--- src/rtl/id_ex_stage_if.sv ---
// Bundle between decode, the ID/EX register slice and the ALU.
// The slave modport is the stage's view; the master modport is the surrounding pipeline.
interface id_ex_stage_if #(
  parameter int unsigned XLEN  = 32,
  parameter int unsigned CNT_W = 32
);
  logic             in_valid;
  logic             in_ready;
  logic [6:0]       opcode;
  logic [2:0]       funct3;
  logic             funct7_b5;
  logic [4:0]       rs1_addr;
  logic [4:0]       rs2_addr;
  logic [XLEN-1:0]  rs1_data;
  logic [XLEN-1:0]  rs2_data;
  logic [XLEN-1:0]  imm;
  logic [XLEN-1:0]  pc;
  logic [4:0]       rd;
  logic             mem_we;
  logic [4:0]       mem_rd;
  logic [XLEN-1:0]  mem_data;
  logic             wb_we;
  logic [4:0]       wb_rd;
  logic [XLEN-1:0]  wb_data;
  logic             flush;
  logic             out_valid;
  logic             out_ready;
  logic [2:0]       alu_op;
  logic             funct7;
  logic [XLEN-1:0]  operand_a;
  logic [XLEN-1:0]  operand_b;
  logic [4:0]       rd_out;
  logic             reg_we;
  logic             is_load;
  logic             is_store;
  logic [XLEN-1:0]  store_data;
  logic             illegal;
  logic [CNT_W-1:0] xfer_count;

  modport slave (
    input  in_valid, opcode, funct3, funct7_b5, rs1_addr, rs2_addr, rs1_data, rs2_data,
           imm, pc, rd, mem_we, mem_rd, mem_data, wb_we, wb_rd, wb_data, flush, out_ready,
    output in_ready, out_valid, alu_op, funct7, operand_a, operand_b, rd_out, reg_we,
           is_load, is_store, store_data, illegal, xfer_count
  );

  modport master (
    output in_valid, opcode, funct3, funct7_b5, rs1_addr, rs2_addr, rs1_data, rs2_data,
           imm, pc, rd, mem_we, mem_rd, mem_data, wb_we, wb_rd, wb_data, flush, out_ready,
    input  in_ready, out_valid, alu_op, funct7, operand_a, operand_b, rd_out, reg_we,
           is_load, is_store, store_data, illegal, xfer_count
  );
endinterface

--- src/rtl/id_ex_stage.sv ---
// ID/EX register slice: operand forwarding, ALU control decode and a valid/ready
// output register with flush, plus a wrapping count of output handshakes.
module id_ex_stage #(
  parameter int unsigned XLEN  = 32,
  parameter int unsigned CNT_W = 32
) (
  input  logic          clk,
  input  logic          rst,
  id_ex_stage_if.slave  bus
);

  localparam logic [6:0] OP_R     = 7'b0110011;
  localparam logic [6:0] OP_IMM   = 7'b0010011;
  localparam logic [6:0] OP_LUI   = 7'b0110111;
  localparam logic [6:0] OP_AUIPC = 7'b0010111;
  localparam logic [6:0] OP_LOAD  = 7'b0000011;
  localparam logic [6:0] OP_STORE = 7'b0100011;

  typedef struct packed {
    logic [2:0]      alu_op;
    logic            funct7;
    logic [XLEN-1:0] operand_a;
    logic [XLEN-1:0] operand_b;
    logic [4:0]      rd;
    logic            reg_we;
    logic            is_load;
    logic            is_store;
    logic [XLEN-1:0] store_data;
    logic            illegal;
  } payload_t;

  logic             valid_q, valid_d;
  payload_t         pay_q, pay_d, dec;
  logic [CNT_W-1:0] cnt_q, cnt_d;
  logic             accept;
  logic [XLEN-1:0]  fwd_a, fwd_b;

  // MEM wins over WB; x0 always reads the register file value.
  function automatic logic [XLEN-1:0] forward(
    input logic [4:0]      addr,
    input logic [XLEN-1:0] rf_data,
    input logic            m_we,
    input logic [4:0]      m_rd,
    input logic [XLEN-1:0] m_data,
    input logic            w_we,
    input logic [4:0]      w_rd,
    input logic [XLEN-1:0] w_data
  );
    logic [XLEN-1:0] r;
    r = rf_data;
    if (addr != 5'd0 && m_we && m_rd == addr) begin
      r = m_data;
    end else if (addr != 5'd0 && w_we && w_rd == addr) begin
      r = w_data;
    end
    return r;
  endfunction

  assign fwd_a = forward(bus.rs1_addr, bus.rs1_data, bus.mem_we, bus.mem_rd, bus.mem_data,
                         bus.wb_we, bus.wb_rd, bus.wb_data);
  assign fwd_b = forward(bus.rs2_addr, bus.rs2_data, bus.mem_we, bus.mem_rd, bus.mem_data,
                         bus.wb_we, bus.wb_rd, bus.wb_data);

  assign bus.in_ready = bus.flush | ~valid_q | bus.out_ready;
  assign accept       = bus.in_valid & bus.in_ready & ~bus.flush;

  always_comb begin
    dec    = '0;
    dec.rd = bus.rd;
    case (bus.opcode)
      OP_R: begin
        dec.alu_op    = bus.funct3;
        dec.funct7    = bus.funct7_b5;
        dec.operand_a = fwd_a;
        dec.operand_b = fwd_b;
        dec.reg_we    = 1'b1;
      end
      OP_IMM: begin
        // Only the shift-right immediates use bit 30; ADDI must never subtract.
        dec.alu_op    = bus.funct3;
        dec.funct7    = (bus.funct3 == 3'b101) & bus.funct7_b5;
        dec.operand_a = fwd_a;
        dec.operand_b = bus.imm;
        dec.reg_we    = 1'b1;
      end
      OP_LUI: begin
        dec.operand_b = bus.imm;
        dec.reg_we    = 1'b1;
      end
      OP_AUIPC: begin
        dec.operand_a = bus.pc;
        dec.operand_b = bus.imm;
        dec.reg_we    = 1'b1;
      end
      OP_LOAD: begin
        dec.operand_a = fwd_a;
        dec.operand_b = bus.imm;
        dec.reg_we    = 1'b1;
        dec.is_load   = 1'b1;
      end
      OP_STORE: begin
        dec.operand_a  = fwd_a;
        dec.operand_b  = bus.imm;
        dec.is_store   = 1'b1;
        dec.store_data = fwd_b;
      end
      default: begin
        dec.illegal = 1'b1;
      end
    endcase
    if (bus.rd == 5'd0) begin
      dec.reg_we = 1'b0;
    end
  end

  // Flush beats accept, accept beats drain; the counter sees every handshake.
  always_comb begin
    valid_d = valid_q;
    pay_d   = pay_q;
    cnt_d   = cnt_q;
    if (valid_q && bus.out_ready) begin
      cnt_d = cnt_q + CNT_W'(1);
    end
    if (bus.flush) begin
      valid_d = 1'b0;
    end else if (accept) begin
      valid_d = 1'b1;
      pay_d   = dec;
    end else if (bus.out_ready) begin
      valid_d = 1'b0;
    end
  end

  always_ff @(posedge clk or posedge rst) begin
    if (rst) begin
      valid_q <= 1'b0;
      pay_q   <= '0;
      cnt_q   <= '0;
    end else begin
      valid_q <= valid_d;
      pay_q   <= pay_d;
      cnt_q   <= cnt_d;
    end
  end

  assign bus.out_valid  = valid_q;
  assign bus.alu_op     = pay_q.alu_op;
  assign bus.funct7     = pay_q.funct7;
  assign bus.operand_a  = pay_q.operand_a;
  assign bus.operand_b  = pay_q.operand_b;
  assign bus.rd_out     = pay_q.rd;
  assign bus.reg_we     = pay_q.reg_we;
  assign bus.is_load    = pay_q.is_load;
  assign bus.is_store   = pay_q.is_store;
  assign bus.store_data = pay_q.store_data;
  assign bus.illegal    = pay_q.illegal;
  assign bus.xfer_count = cnt_q;

endmodule

--- src/flat_wrapper.sv ---
// flat-port wrapper written by rule: the top's interface ports become plain ports
module id_ex_stage_flat 
#(
  parameter int unsigned XLEN  = 32,
  parameter int unsigned CNT_W = 32
)
  (clk, rst, bus_in_valid, bus_opcode, bus_funct3, bus_funct7_b5, bus_rs1_addr, bus_rs2_addr, bus_rs1_data, bus_rs2_data, bus_imm, bus_pc, bus_rd, bus_mem_we, bus_mem_rd, bus_mem_data, bus_wb_we, bus_wb_rd, bus_wb_data, bus_flush, bus_out_ready, bus_in_ready, bus_out_valid, bus_alu_op, bus_funct7, bus_operand_a, bus_operand_b, bus_rd_out, bus_reg_we, bus_is_load, bus_is_store, bus_store_data, bus_illegal, bus_xfer_count);
  id_ex_stage_if #(.XLEN(XLEN), .CNT_W(CNT_W)) bus_i ();
  input  logic clk;
  input  logic rst;
  input wire logic [$bits(bus_i.in_valid)-1:0] bus_in_valid;
  input wire logic [$bits(bus_i.opcode)-1:0] bus_opcode;
  input wire logic [$bits(bus_i.funct3)-1:0] bus_funct3;
  input wire logic [$bits(bus_i.funct7_b5)-1:0] bus_funct7_b5;
  input wire logic [$bits(bus_i.rs1_addr)-1:0] bus_rs1_addr;
  input wire logic [$bits(bus_i.rs2_addr)-1:0] bus_rs2_addr;
  input wire logic [$bits(bus_i.rs1_data)-1:0] bus_rs1_data;
  input wire logic [$bits(bus_i.rs2_data)-1:0] bus_rs2_data;
  input wire logic [$bits(bus_i.imm)-1:0] bus_imm;
  input wire logic [$bits(bus_i.pc)-1:0] bus_pc;
  input wire logic [$bits(bus_i.rd)-1:0] bus_rd;
  input wire logic [$bits(bus_i.mem_we)-1:0] bus_mem_we;
  input wire logic [$bits(bus_i.mem_rd)-1:0] bus_mem_rd;
  input wire logic [$bits(bus_i.mem_data)-1:0] bus_mem_data;
  input wire logic [$bits(bus_i.wb_we)-1:0] bus_wb_we;
  input wire logic [$bits(bus_i.wb_rd)-1:0] bus_wb_rd;
  input wire logic [$bits(bus_i.wb_data)-1:0] bus_wb_data;
  input wire logic [$bits(bus_i.flush)-1:0] bus_flush;
  input wire logic [$bits(bus_i.out_ready)-1:0] bus_out_ready;
  output wire logic [$bits(bus_i.in_ready)-1:0] bus_in_ready;
  output wire logic [$bits(bus_i.out_valid)-1:0] bus_out_valid;
  output wire logic [$bits(bus_i.alu_op)-1:0] bus_alu_op;
  output wire logic [$bits(bus_i.funct7)-1:0] bus_funct7;
  output wire logic [$bits(bus_i.operand_a)-1:0] bus_operand_a;
  output wire logic [$bits(bus_i.operand_b)-1:0] bus_operand_b;
  output wire logic [$bits(bus_i.rd_out)-1:0] bus_rd_out;
  output wire logic [$bits(bus_i.reg_we)-1:0] bus_reg_we;
  output wire logic [$bits(bus_i.is_load)-1:0] bus_is_load;
  output wire logic [$bits(bus_i.is_store)-1:0] bus_is_store;
  output wire logic [$bits(bus_i.store_data)-1:0] bus_store_data;
  output wire logic [$bits(bus_i.illegal)-1:0] bus_illegal;
  output wire logic [$bits(bus_i.xfer_count)-1:0] bus_xfer_count;
  assign bus_i.in_valid = bus_in_valid;
  assign bus_i.opcode = bus_opcode;
  assign bus_i.funct3 = bus_funct3;
  assign bus_i.funct7_b5 = bus_funct7_b5;
  assign bus_i.rs1_addr = bus_rs1_addr;
  assign bus_i.rs2_addr = bus_rs2_addr;
  assign bus_i.rs1_data = bus_rs1_data;
  assign bus_i.rs2_data = bus_rs2_data;
  assign bus_i.imm = bus_imm;
  assign bus_i.pc = bus_pc;
  assign bus_i.rd = bus_rd;
  assign bus_i.mem_we = bus_mem_we;
  assign bus_i.mem_rd = bus_mem_rd;
  assign bus_i.mem_data = bus_mem_data;
  assign bus_i.wb_we = bus_wb_we;
  assign bus_i.wb_rd = bus_wb_rd;
  assign bus_i.wb_data = bus_wb_data;
  assign bus_i.flush = bus_flush;
  assign bus_i.out_ready = bus_out_ready;
  assign bus_in_ready = bus_i.in_ready;
  assign bus_out_valid = bus_i.out_valid;
  assign bus_alu_op = bus_i.alu_op;
  assign bus_funct7 = bus_i.funct7;
  assign bus_operand_a = bus_i.operand_a;
  assign bus_operand_b = bus_i.operand_b;
  assign bus_rd_out = bus_i.rd_out;
  assign bus_reg_we = bus_i.reg_we;
  assign bus_is_load = bus_i.is_load;
  assign bus_is_store = bus_i.is_store;
  assign bus_store_data = bus_i.store_data;
  assign bus_illegal = bus_i.illegal;
  assign bus_xfer_count = bus_i.xfer_count;
  id_ex_stage #(.XLEN(XLEN), .CNT_W(CNT_W)) u_core (.clk(clk), .rst(rst), .bus(bus_i));
endmodule
--- config.mk ---
export PLATFORM = ihp-sg13g2
export DESIGN_NAME = id_ex_stage_flat
export DESIGN_NICKNAME = d
export VERILOG_FILES = /design/src/rtl/id_ex_stage_if.sv /design/src/rtl/id_ex_stage.sv /design/src/flat_wrapper.sv
export SDC_FILE = /design/constraint.sdc
export NUM_CORES = 1
export LEC_CHECK = 0
export BUFFER_PORTS_ARGS = -buffer_cell sg13g2_buf_2
export CORE_MARGIN = 22
export CORE_UTILIZATION = 30
export CTS_CLUSTER_DIAMETER = 120
export DETAILED_ROUTE_END_ITERATION = 7
export HOLD_SLACK_MARGIN = 0.06
export SLEW_MARGIN = 10
export SYNTH_ARGS = -nofsm -noshare
export SYNTH_HDL_FRONTEND = slang
export SYNTH_SLANG_ARGS = --single-unit
--- constraint.sdc ---
create_clock -name clk -period 8.35 [get_ports clk]
set_input_delay 0.4175 -clock clk [delete_from_list [all_inputs] [get_ports clk]]
set_output_delay 0.4175 -clock clk [all_outputs]
set_load 0.05 [all_outputs]
==> reports/results.tsv, run 1 <==
metric	value	unit
skew	6.61	ps
synth.yosys.warnings	1	
diodes	0	
stdcell_area	19300	um2
synth_compound_area_frac	0.249	
top_layer	Metal4	
grt_pass1_vias	9077	
min_path_type	primary input to flip-flop	
layout.nets	1548	
hold_start	bus_in_valid	
die_h	261	um
synth_fp_nets	1088	
grt_usage	0.0946	
power_density	103	nW/um2
seqPwrFrac	0.486	
path_max_fanout	8	
power_frac_comb	0.097	
clock-root-buffer	buf_8	
peakVddDrop	1.75	mV
instances_no_fill	1325	
place_hpwl	41900	um
cp-startpoint	u_core.bus.out_valid$_DFFE_PP0P_	
cts_resized	0	
drv_fanout	1	
p_sw_frac	0.195	
worst-setup-path-type	flip-flop to flip-flop	
port_buffers	377	
start_util	0.302	
power_leakage	1830	nW
worstPathRequired	8580	ps
crit_top_cell	buf_1	
start_kind	flip-flop	
cts.sinks	142	
cp_slowest_cell	nor3_1	
crit_buf_inv	3	
synthSimpleGateAreaFrac	0.148	
worst_slew_pin_slew	720	ps
pwr-share-clk	0.417	
synth_comb_area_leader	compound AO/OA/AOI/OAI gates	
overflow	0	
cp_cell_sequence	nor2b_1 -> or2_1 -> nor3_1 -> buf_1 -> buf_1 -> buf_1 -> o21ai_1 -> o21ai_1	
hold_viol	0	
min_period	2250	ps
cts_tree	built	
cts.reportedPaths.clkPinSlew	30	ps
critPathCaptureType	flip-flop	
synthXorXnorAreaFrac	0.0495	
avgSynthCellArea	16.5	um2
slew_viol_final	0	
wl_per_cell	37.8	um
rsz0062_at_grt	false	
final_common_cell	buf_2	
wl	50100	um
clock_path_buffers	3	
vias	8517	
wl_metal2	22800	um
io_pins	378	
via_per_inst	6.43	
period_share	0.269	
postCtsSetupBuffers	0	
crit_family	simple AND/OR/NAND/NOR gates	
synth_cell_types	31	
grt_first_pass_wirelength	71500	um
yosys_register_bits	142	
grt_max_degree	17	
status	finished, violations left	
first_pass_iters	5	
core-area	46600	um2
htree_levels	5	
postCtsHoldBufs	0	
slew_headroom	0.713	
synthMuxAreaShare	0.00773	
syn_area	14100	um2
ant_nets	0	
finalSetupViolations	0	
ys_seq_area_frac	0.494	
dp_cells	1262	
area_growth	36.8	%
layout-drive-gt1-share	0.325	
dr_wl_metal4	1820	um
slowest_delay	580	ps
n_fill_cell	2920	
crit_arrival	2480	ps
p_int	1.60	mW
tns	0	ps
remaining_drc_errors	0	
switchingPower	387	uW
antenna_found_initial	0	
fmaxAchievable	444	MHz
place_area	17700	um2
num_rows	57	
cts_buffers	49	
metal3_wirelength	25500	um
violations	fanout limit	
die_w	261	um
hold_ws	248	ps
tap-cell-count	0	
power	1.99	mW
final_cell_mix	buf_2, o21ai_1, dfrbpq_1	
synth_cells	853	
first_iter_violations	546	
gp_congestion	0.644	
drv_cap	0	
die-area	67900	um2
reg2reg_from	u_core.bus.out_valid$_DFFE_PP0P_	
clock_latency	370	ps
## cells in the mapped netlist
master,number,area [um2]
nor3_1,7,63.5
nand2_1,56,406
nor4_1,7,76.2
nor3_2,2,32.7
and3_1,5,63.5
inv_1,11,59.9
mux2_1,6,109
nand4_1,8,87.1
dfrbpq_1,142,6960
or4_1,1,14.5
xor2_1,23,334
buf_8,1,23.6
a21oi_1,1,9.07
nand3_1,15,136
and4_1,3,43.5
a21o_1,2,25.4
nor2b_1,4,36.3
buf_4,1,14.5
and2_1,102,925
or2_1,5,45.4
a221oi_1,68,987
xnor2_1,25,363
nor2_1,7,50.8
a22oi_1,64,694
o21ai_1,197,1790
buf_1,63,457
nand2b_1,4,36.3
buf_2,19,172
nor4_2,2,43.5
nor2_2,1,10.9
nand3b_1,1,12.7
## power by group through the flow
| stage | Clock [mW] | Sequential [mW] | Combinational (mW) |
|---|---|---|---|
| final | 0.828 | 0.966 | 0.193 |
| after global routing | 0.866 | 0.968 | 0.205 |
| after CTS | 0.834 | 0.966 | 0.192 |
| after detailed placement | 0 | 0.973 | 0.191 |
| after global placement | 0 | 0.973 | 0.190 |
| after floorplan | 0 | 1.02 | 0.0613 |
## tightest hold or removal path, delay by kind of cell
family | cells | cell delay, ps
AND/OR/NAND/NOR | 2 | 110
buffers and inverters | 1 | 60
## metrics by stage
step / utilization / setup WS, ps
after floorplan: - / 5300
after global placement: 0.379 / 5820
after detailed placement: 0.379 / 5720
after CTS: 0.413 / 6020
after global routing: 0.413 / 5850
final: 0.413 / 6100
## sequential cells by signal, indices dropped and copies added (netlist names), 3 cells and up
register,count
u_core.bus.operand_b,32
u_core.bus.alu_op,3
u_core.bus.rd_out,5
u_core.bus.store_data,32
u_core.bus.xfer_count,32
u_core.bus.operand_a,32
## metal layers
layer | vias to the layer above | track usage
Metal1 | 4186 | -
Metal4 | 0 | 0.00249
Metal3 | 278 | 0.172
Metal5 | - | 0
Metal2 | 4053 | 0.206
## logic make-up after synthesis
| kind of cell | after synthesis |
|---|---|
| AO/OA/AOI/OAI | 332 |
| AND/OR/NAND/NOR | 230 |
| flip-flops | 142 |
| buffers and inverters | 95 |
| XOR/XNOR | 48 |
| multiplexers | 6 |
## layout make-up
| cell class | instances | area, um2 | area share |
|---|---|---|---|
| flip-flops and latches | 142 | 6960 | 0.361 |
| multi-input cells | 616 | 6400 | 0.332 |
| clock buffers | 49 | 1500 | 0.0781 |
| repair buffers | 493 | 4260 | 0.221 |
| clock inverters | 14 | 76.2 | 0.00396 |
| inverters | 11 | 59.9 | 0.00311 |
## path summary, 6_finish.rpt
kind / slack, ps / endpoint / cells past startpoint
setup / recovery: 6100 / u_core.bus.operand_a[0]$_DFFE_PP0P_ / 8
hold / removal: 250 / u_core.bus.out_valid$_DFFE_PP0P_ / 3
setup reg to reg: 6100 / u_core.bus.operand_a[0]$_DFFE_PP0P_ / 8
hold reg to reg: 270 / u_core.bus.xfer_count[31]$_DFFE_PP0P_ / 1
max in group asynchronous: 6820 / u_core.bus.store_data[27]$_DFFE_PP0P_ / 7
min in group asynchronous: 350 / u_core.bus.is_store$_DFFE_PP0P_ / 2
Power figures use the tool's default switching activity.
==> run 2: changes to the inputs <==
==> constraint.sdc (replaced) <==
create_clock -name clk -period 1.9 [get_ports clk]
set_input_delay 0.095 -clock clk [delete_from_list [all_inputs] [get_ports clk]]
set_output_delay 0.095 -clock clk [all_outputs]
set_load 0.05 [all_outputs]
==> run 2 against run 1 <==
The run still ends with fanout limit unresolved. Total power rose to 4.5 times the previous value. Die area unchanged. Clock power rose to 4.4 times the previous value. Count of clock-buffer cells in the layout is the same. Via count up 11%. Global-route usage increased by 0.97 points. Clock skew grew 8.6 ps. Critical endpoint is now u_core.bus.operand_a[2]$_DFFE_PP0P_.
==> reports/results.tsv, run 2 (synthesized netlist as in run 1, its figures left out) <==
metric	value	unit	change
wl	55300	um	was 50100 um
n_fill_cell	2661		was 2920
vias	9472		was 8517
htree_levels	5		unchanged
r2r-end	u_core.bus.operand_a[14]$_DFFE_PP0P_		was u_core.bus.operand_a[0]$_DFFE_PP0P_
crit_arrival	2100	ps	was 2480 ps
rsz0062_at_grt	false		unchanged
clock-root-buffer	buf_8		unchanged
critPathCaptureType	flip-flop		unchanged
grt_usage	0.104		was 0.0946
min_period	1840	ps	
place_hpwl	42400	um	was 41900 um
overflow	0		unchanged
period_share	0.969		
holdPathEnd	u_core.bus.store_data[30]$_DFFE_PP0P_		was u_core.bus.out_valid$_DFFE_PP0P_
skew	15.2	ps	was 6.61 ps
status	finished, violations left		unchanged
first_pass_iters	5		unchanged
clock_path_buffers	3		unchanged
grt_pass1_vias	9811		was 9077
ant_nets	0		unchanged
via_per_inst	6.17		was 6.43
hold_start	bus_rs2_data[30]		was bus_in_valid
crit_buf_inv	5		was 3
hold_viol	0		unchanged
die-area	67900	um2	unchanged
setup_slack	59.4	ps	was 6100 ps
min_path_type	primary input to flip-flop		unchanged
worstHoldPathCells	3		unchanged
path_max_fanout	7		was 8
reg2reg_from	u_core.bus.out_valid$_DFFE_PP0P_		unchanged
num_rows	57		unchanged
seqPwrFrac	0.472		was 0.486
remaining_drc_errors	0		unchanged
final_common_cell	buf_2		unchanged
cts_buffers	49		unchanged
cp_cell_sequence	buf_2 -> nor4_1 -> a221oi_1 -> nand3_1 -> buf_1 -> buf_1 -> a221oi_1 -> dlygate4sd3_1 -> o21ai_1 -> dlygate4sd3_1		was nor2b_1 -> or2_1 -> nor3_1 -> buf_1 -> buf_1 -> buf_1 -> o21ai_1 -> o21ai_1
worstPathRequired	2160	ps	was 8580 ps
slew_viol_final	0		unchanged
pwr-share-clk	0.409		was 0.417
worst_slew_pin_slew	461	ps	was 720 ps
final_cell_mix	buf_2, o21ai_1, dlygate4sd3_1		was buf_2, o21ai_1, dfrbpq_1
switchingPower	1.78	mW	was 387 uW
drv_cap	0		unchanged
reg2reg_depth	8		unchanged
place_area	18000	um2	was 17700 um2
tap-cell-count	0		unchanged
grt_first_pass_wirelength	78700	um	was 71500 um
pre_cts_ws	318	ps	was 5720 ps
p_sw_frac	0.198		was 0.195
die_h	261	um	unchanged
violations	fanout limit		unchanged
dp_cells	1284		was 1262
wl_per_cell	36.0	um	was 37.8 um
die_w	261	um	unchanged
clock_latency	370	ps	about the same
port_buffers	377		unchanged
tns	0	ps	unchanged
peakVddDrop	13.9	mV	was 1.75 mV
gp_congestion	0.648		was 0.644
cp_slowest_cell	dlygate4sd3_1		was nor3_1
power_frac_comb	0.119		was 0.097
p_int	7.20	mW	was 1.60 mW
slowest_delay	420	ps	was 580 ps
slew_headroom	0.816		was 0.713
postCtsSetupBuffers	0		unchanged
cts.sinks	142		unchanged
antenna_found_initial	0		unchanged
grt_max_degree	17		unchanged
start_util	0.302		unchanged
rrSetupSlack	160	ps	was 6100 ps
stdcell_area	22700	um2	was 19300 um2
finalSetupViolations	0		unchanged
io_pins	378		unchanged
power_density	396	nW/um2	was 103 nW/um2
cts_tree	built		unchanged
layout.nets	1759		was 1548
multi_input_area	6420	um2	was 6400 um2
regArea	6960	um2	unchanged
layout-drive-gt1-share	0.306		was 0.325
fmaxAchievable	543	MHz	
cts.reportedPaths.clkPinSlew	30	ps	about the same
core-area	46600	um2	unchanged
crit_family	buffers and inverters		was simple AND/OR/NAND/NOR gates
first_iter_violations	638		was 546
diodes	0		unchanged
drv_fanout	1		unchanged
area_growth	61.1	%	was 36.8%
worst-setup-path-type	primary input to flip-flop		was flip-flop to flip-flop
power_leakage	1700	nW	was 1830 nW
instances_no_fill	1536		was 1325
start_kind	primary input		was flip-flop
## run 2: area by class of cell
class,count,share of cell area
inverter,11,0.00272
sequential,142,0.307
timing repair buffer,704,0.338
clock buffer,49,0.0663
clock inverter,14,0.00336
multi-input combinational,616,0.283
## run 2: how the worst max path moves through the flow
| stage | start | end | slack [ps] | cells after the start |
|---|---|---|---|---|
| after global routing | u_core.bus.out_valid$_DFFE_PP0P_ | u_core.bus.operand_a[22]$_DFFE_PP0P_ | 4 | 8 |
| after floorplan | rst | u_core.bus.alu_op[0]$_DFFE_PP0P_ | 360 | 1 |
| after detailed placement | bus_rs2_addr[3] | u_core.bus.store_data[26]$_DFFE_PP0P_ | 320 | 7 |
| after CTS | u_core.bus.out_valid$_DFFE_PP0P_ | u_core.bus.operand_a[12]$_DFFE_PP0P_ | 20 | 8 |
| after global placement | bus_rs2_addr[3] | u_core.bus.operand_b[25]$_DFFE_PP0P_ | 340 | 7 |
| final | bus_rs1_addr[3] | u_core.bus.operand_a[2]$_DFFE_PP0P_ | 60 | 10 |
## run 2: routing by layer
layer   global-route usage  routed length, um  vias up
Metal4             0.00242               1720        8
Metal2               0.242              26900     4571
Metal5                   0                 83        -
Metal3               0.179              26600      289
Metal1                   -                  -     4604
## run 2: power groups by stage
stage | sequential (mW) | combinational, mW | clock (mW)
detailed placement | 4.28 | 0.856 | 0
global route | 4.25 | 1.13 | 3.84
CTS | 4.25 | 1.05 | 3.68
finish | 4.24 | 1.07 | 3.68
floorplan | 4.45 | 0.269 | 0
global placement | 4.28 | 0.851 | 0
## run 2: worst min-delay path: stages
cell      delay, ps
buf_2            60
a221oi_1        110
o21ai_1         100
## run 2: metrics by stage
step / power (mW) / hold WS, ps / utilization
floorplan: 4.72 / 206 / -
global placement: 5.13 / 269 / 0.385
detailed placement: 5.13 / 273 / 0.385
CTS: 8.98 / 63.9 / 0.485
global route: 9.22 / 86.1 / 0.486
finish: 8.99 / 54.9 / 0.486
## run 2: timing repair
item,CTS,global route
hold buffers,189,0
endpoints found under the hold margin,114,0
endpoints found under the setup margin,0,39
gates resized for setup,0,14
==> run 3: changes to the inputs <==
--- a/config.mk
+++ b/config.mk
@@ -6,11 +6,12 @@
 export NUM_CORES = 1
 export LEC_CHECK = 0
 export BUFFER_PORTS_ARGS = -buffer_cell sg13g2_buf_2
-export CORE_MARGIN = 22
+export CORE_MARGIN = 35
 export CORE_UTILIZATION = 30
 export CTS_CLUSTER_DIAMETER = 120
 export DETAILED_ROUTE_END_ITERATION = 7
 export HOLD_SLACK_MARGIN = 0.06
+export REMOVE_ABC_BUFFERS = 1
 export SLEW_MARGIN = 10
 export SYNTH_ARGS = -nofsm -noshare
 export SYNTH_HDL_FRONTEND = slang
==> run 3 against run 2 <==
Maximum frequency rose by 1.2%. Clock skew rose by 0.90 ps. Clock power barely moved. Sequential share of layout area fell by 0.52 points. Global-route usage fell by 1.1 points. Largest cell class unchanged. Critical endpoint is now u_core.bus.store_data[6]$_DFFE_PP0P_. Cell area rose by 1.7%. Count of clock-buffer cells in the layout did not move. Total power barely moved. Die area rose by 21%. Largest power group unchanged. The run still ends with fanout limit unresolved. Wire length rose by 10%.
==> reports/results.tsv, run 3 (synthesized netlist as in run 1, its figures left out) <==
metric	value	unit	change
dp_cells	1288		was 1284
grt_max_degree	17		unchanged
min_period	1820	ps	was 1840 ps
fin_util	0.503		was 0.486
vias	9785		was 9472
area_growth	63.9	%	was 61.1%
htree_levels	5		unchanged
grt_first_pass_wirelength	83900	um	was 78700 um
start_util	0.307		was 0.302
worstPathRequired	2150	ps	was 2160 ps
layout-drive-gt1-share	0.302		was 0.306
slowest_delay	390	ps	was 420 ps
drv_fanout	1		unchanged
die_w	287	um	was 261 um
core-area	45800	um2	was 46600 um2
period_share	0.957		was 0.969
finalSetupViolations	0		unchanged
final_cell_mix	buf_2, dlygate4sd3_1, o21ai_1		was buf_2, o21ai_1, dlygate4sd3_1
clock-root-buffer	buf_8		unchanged
cp_cell_sequence	dlygate4sd3_1 -> buf_2 -> nor2b_1 -> nand2_1 -> nor4_2 -> buf_2 -> buf_1 -> o21ai_1 -> o21ai_1 -> dlygate4sd3_1		was buf_2 -> nor4_1 -> a221oi_1 -> nand3_1 -> buf_1 -> buf_1 -> a221oi_1 -> dlygate4sd3_1 -> o21ai_1 -> dlygate4sd3_1
antenna_found_initial	0		unchanged
peakVddDrop	7.50	mV	was 13.9 mV
critPathCaptureType	flip-flop		unchanged
grt_usage	0.0934		was 0.104
cp_slowest_cell	dlygate4sd3_1		unchanged
drv_cap	0		unchanged
cts_buffers	49		unchanged
cts.sinks	142		unchanged
remaining_drc_errors	0		unchanged
hold_viol	0		unchanged
num_rows	56		was 57
die-area	82200	um2	was 67900 um2
power_density	390	nW/um2	was 396 nW/um2
min_path_type	primary input to flip-flop		unchanged
worst_slew_pin_slew	481	ps	was 461 ps
wl	61100	um	was 55300 um
cts_tree	built		unchanged
port_buffers	377		unchanged
first_pass_iters	5		unchanged
first_iter_violations	743		was 638
status	finished, violations left		unchanged
cts.reportedPaths.clkPinSlew	30	ps	about the same
place_hpwl	46600	um	was 42400 um
tap-cell-count	0		unchanged
reg2reg_depth	8		unchanged
start_kind	primary input		unchanged
rsz0062_at_grt	false		unchanged
n_fill_cell	2594		was 2661
gp_congestion	0.634		was 0.648
place_area	18000	um2	about the same
path_max_fanout	8		was 7
violations	fanout limit		unchanged
tns	0	ps	unchanged
wl_per_cell	39.1	um	was 36.0 um
die_h	287	um	was 261 um
stdcell_area	23100	um2	was 22700 um2
slew_viol_final	0		unchanged
final_common_cell	buf_2		unchanged
clock_path_buffers	3		unchanged
grt_pass1_vias	9821		was 9811
crit_arrival	2070	ps	was 2100 ps
worstHoldPathCells	4		was 3
instances_no_fill	1563		was 1536
fmaxAchievable	550	MHz	was 543 MHz
overflow	0		unchanged
power_leakage	1630	nW	was 1700 nW
worst-setup-path-type	primary input to flip-flop		unchanged
slew_headroom	0.808		was 0.816
diodes	0		unchanged
layout.nets	1786		was 1759
skew	16.1	ps	was 15.2 ps
clock_latency	370	ps	about the same
via_per_inst	6.26		was 6.17
io_pins	378		unchanged
ant_nets	0		unchanged
-- run 3: layer usage --
layer	routed length (um)	track usage
Metal5	48	0
Metal4	2580	0.00198
Metal3	28800	0.158
Metal2	29600	0.219
-- run 3: power by group --
part           total (mW)  internal (mW)  switching (mW)
Clock                3.66           2.52            1.14
Sequential           4.25           4.19          0.0601
Combinational        1.08          0.511           0.574
Total                9.00           7.22            1.78
-- run 3: worst max-delay path: cells and delay by family --
kind | cells | cell delay (ps)
buffers and inverters | 5 | 1190
and+or+nand+nor | 3 | 590
AOI/OAI and AO/OA | 2 | 200
-- run 3: final timing paths --
kind	start	end	slack (ps)
hold / removal	bus_wb_data[22]	u_core.bus.operand_a[22]$_DFFE_PP0P_	90
min in group asynchronous	rst	u_core.bus.xfer_count[21]$_DFFE_PP0P_	160
setup reg to reg	u_core.bus.out_valid$_DFFE_PP0P_	u_core.bus.operand_a[1]$_DFFE_PP0P_	130
max in group asynchronous	rst	u_core.bus.operand_b[1]$_DFFE_PP0P_	1220
hold reg to reg	u_core.bus.store_data[4]$_DFFE_PP0P_	u_core.bus.store_data[4]$_DFFE_PP0P_	280
setup / recovery	bus_opcode[3]	u_core.bus.store_data[6]$_DFFE_PP0P_	80
-- run 3: timing repair --
action	CTS	global route
setup buffers	0	6
hold buffers	207	0
endpoints found under the hold margin	111	0
setup endpoints to repair	0	48
resized for setup	0	11
-- run 3: area by class of cell --
cell class,count,area (um2),share of cell area
Inverter,11,59.9,0.00260
Clock buffer,49,1500,0.0652
Clock inverter,14,76.2,0.00330
Timing Repair Buffer,731,8060,0.349
Sequential cell,142,6960,0.302
Multi-Input combinational cell,616,6420,0.278
-- run 3: metrics by stage --
stage	worst slack [ps]	power, mW	hold WS, ps
3_3_place_gp	305	5.11	271
3_5_place_dp	273	5.12	276
5_1_grt	1.80	9.26	81.9
4_1_cts	8.94	9.00	63.2
2_1_floorplan	-1470	4.72	206
6_report	81.7	9.00	89.1
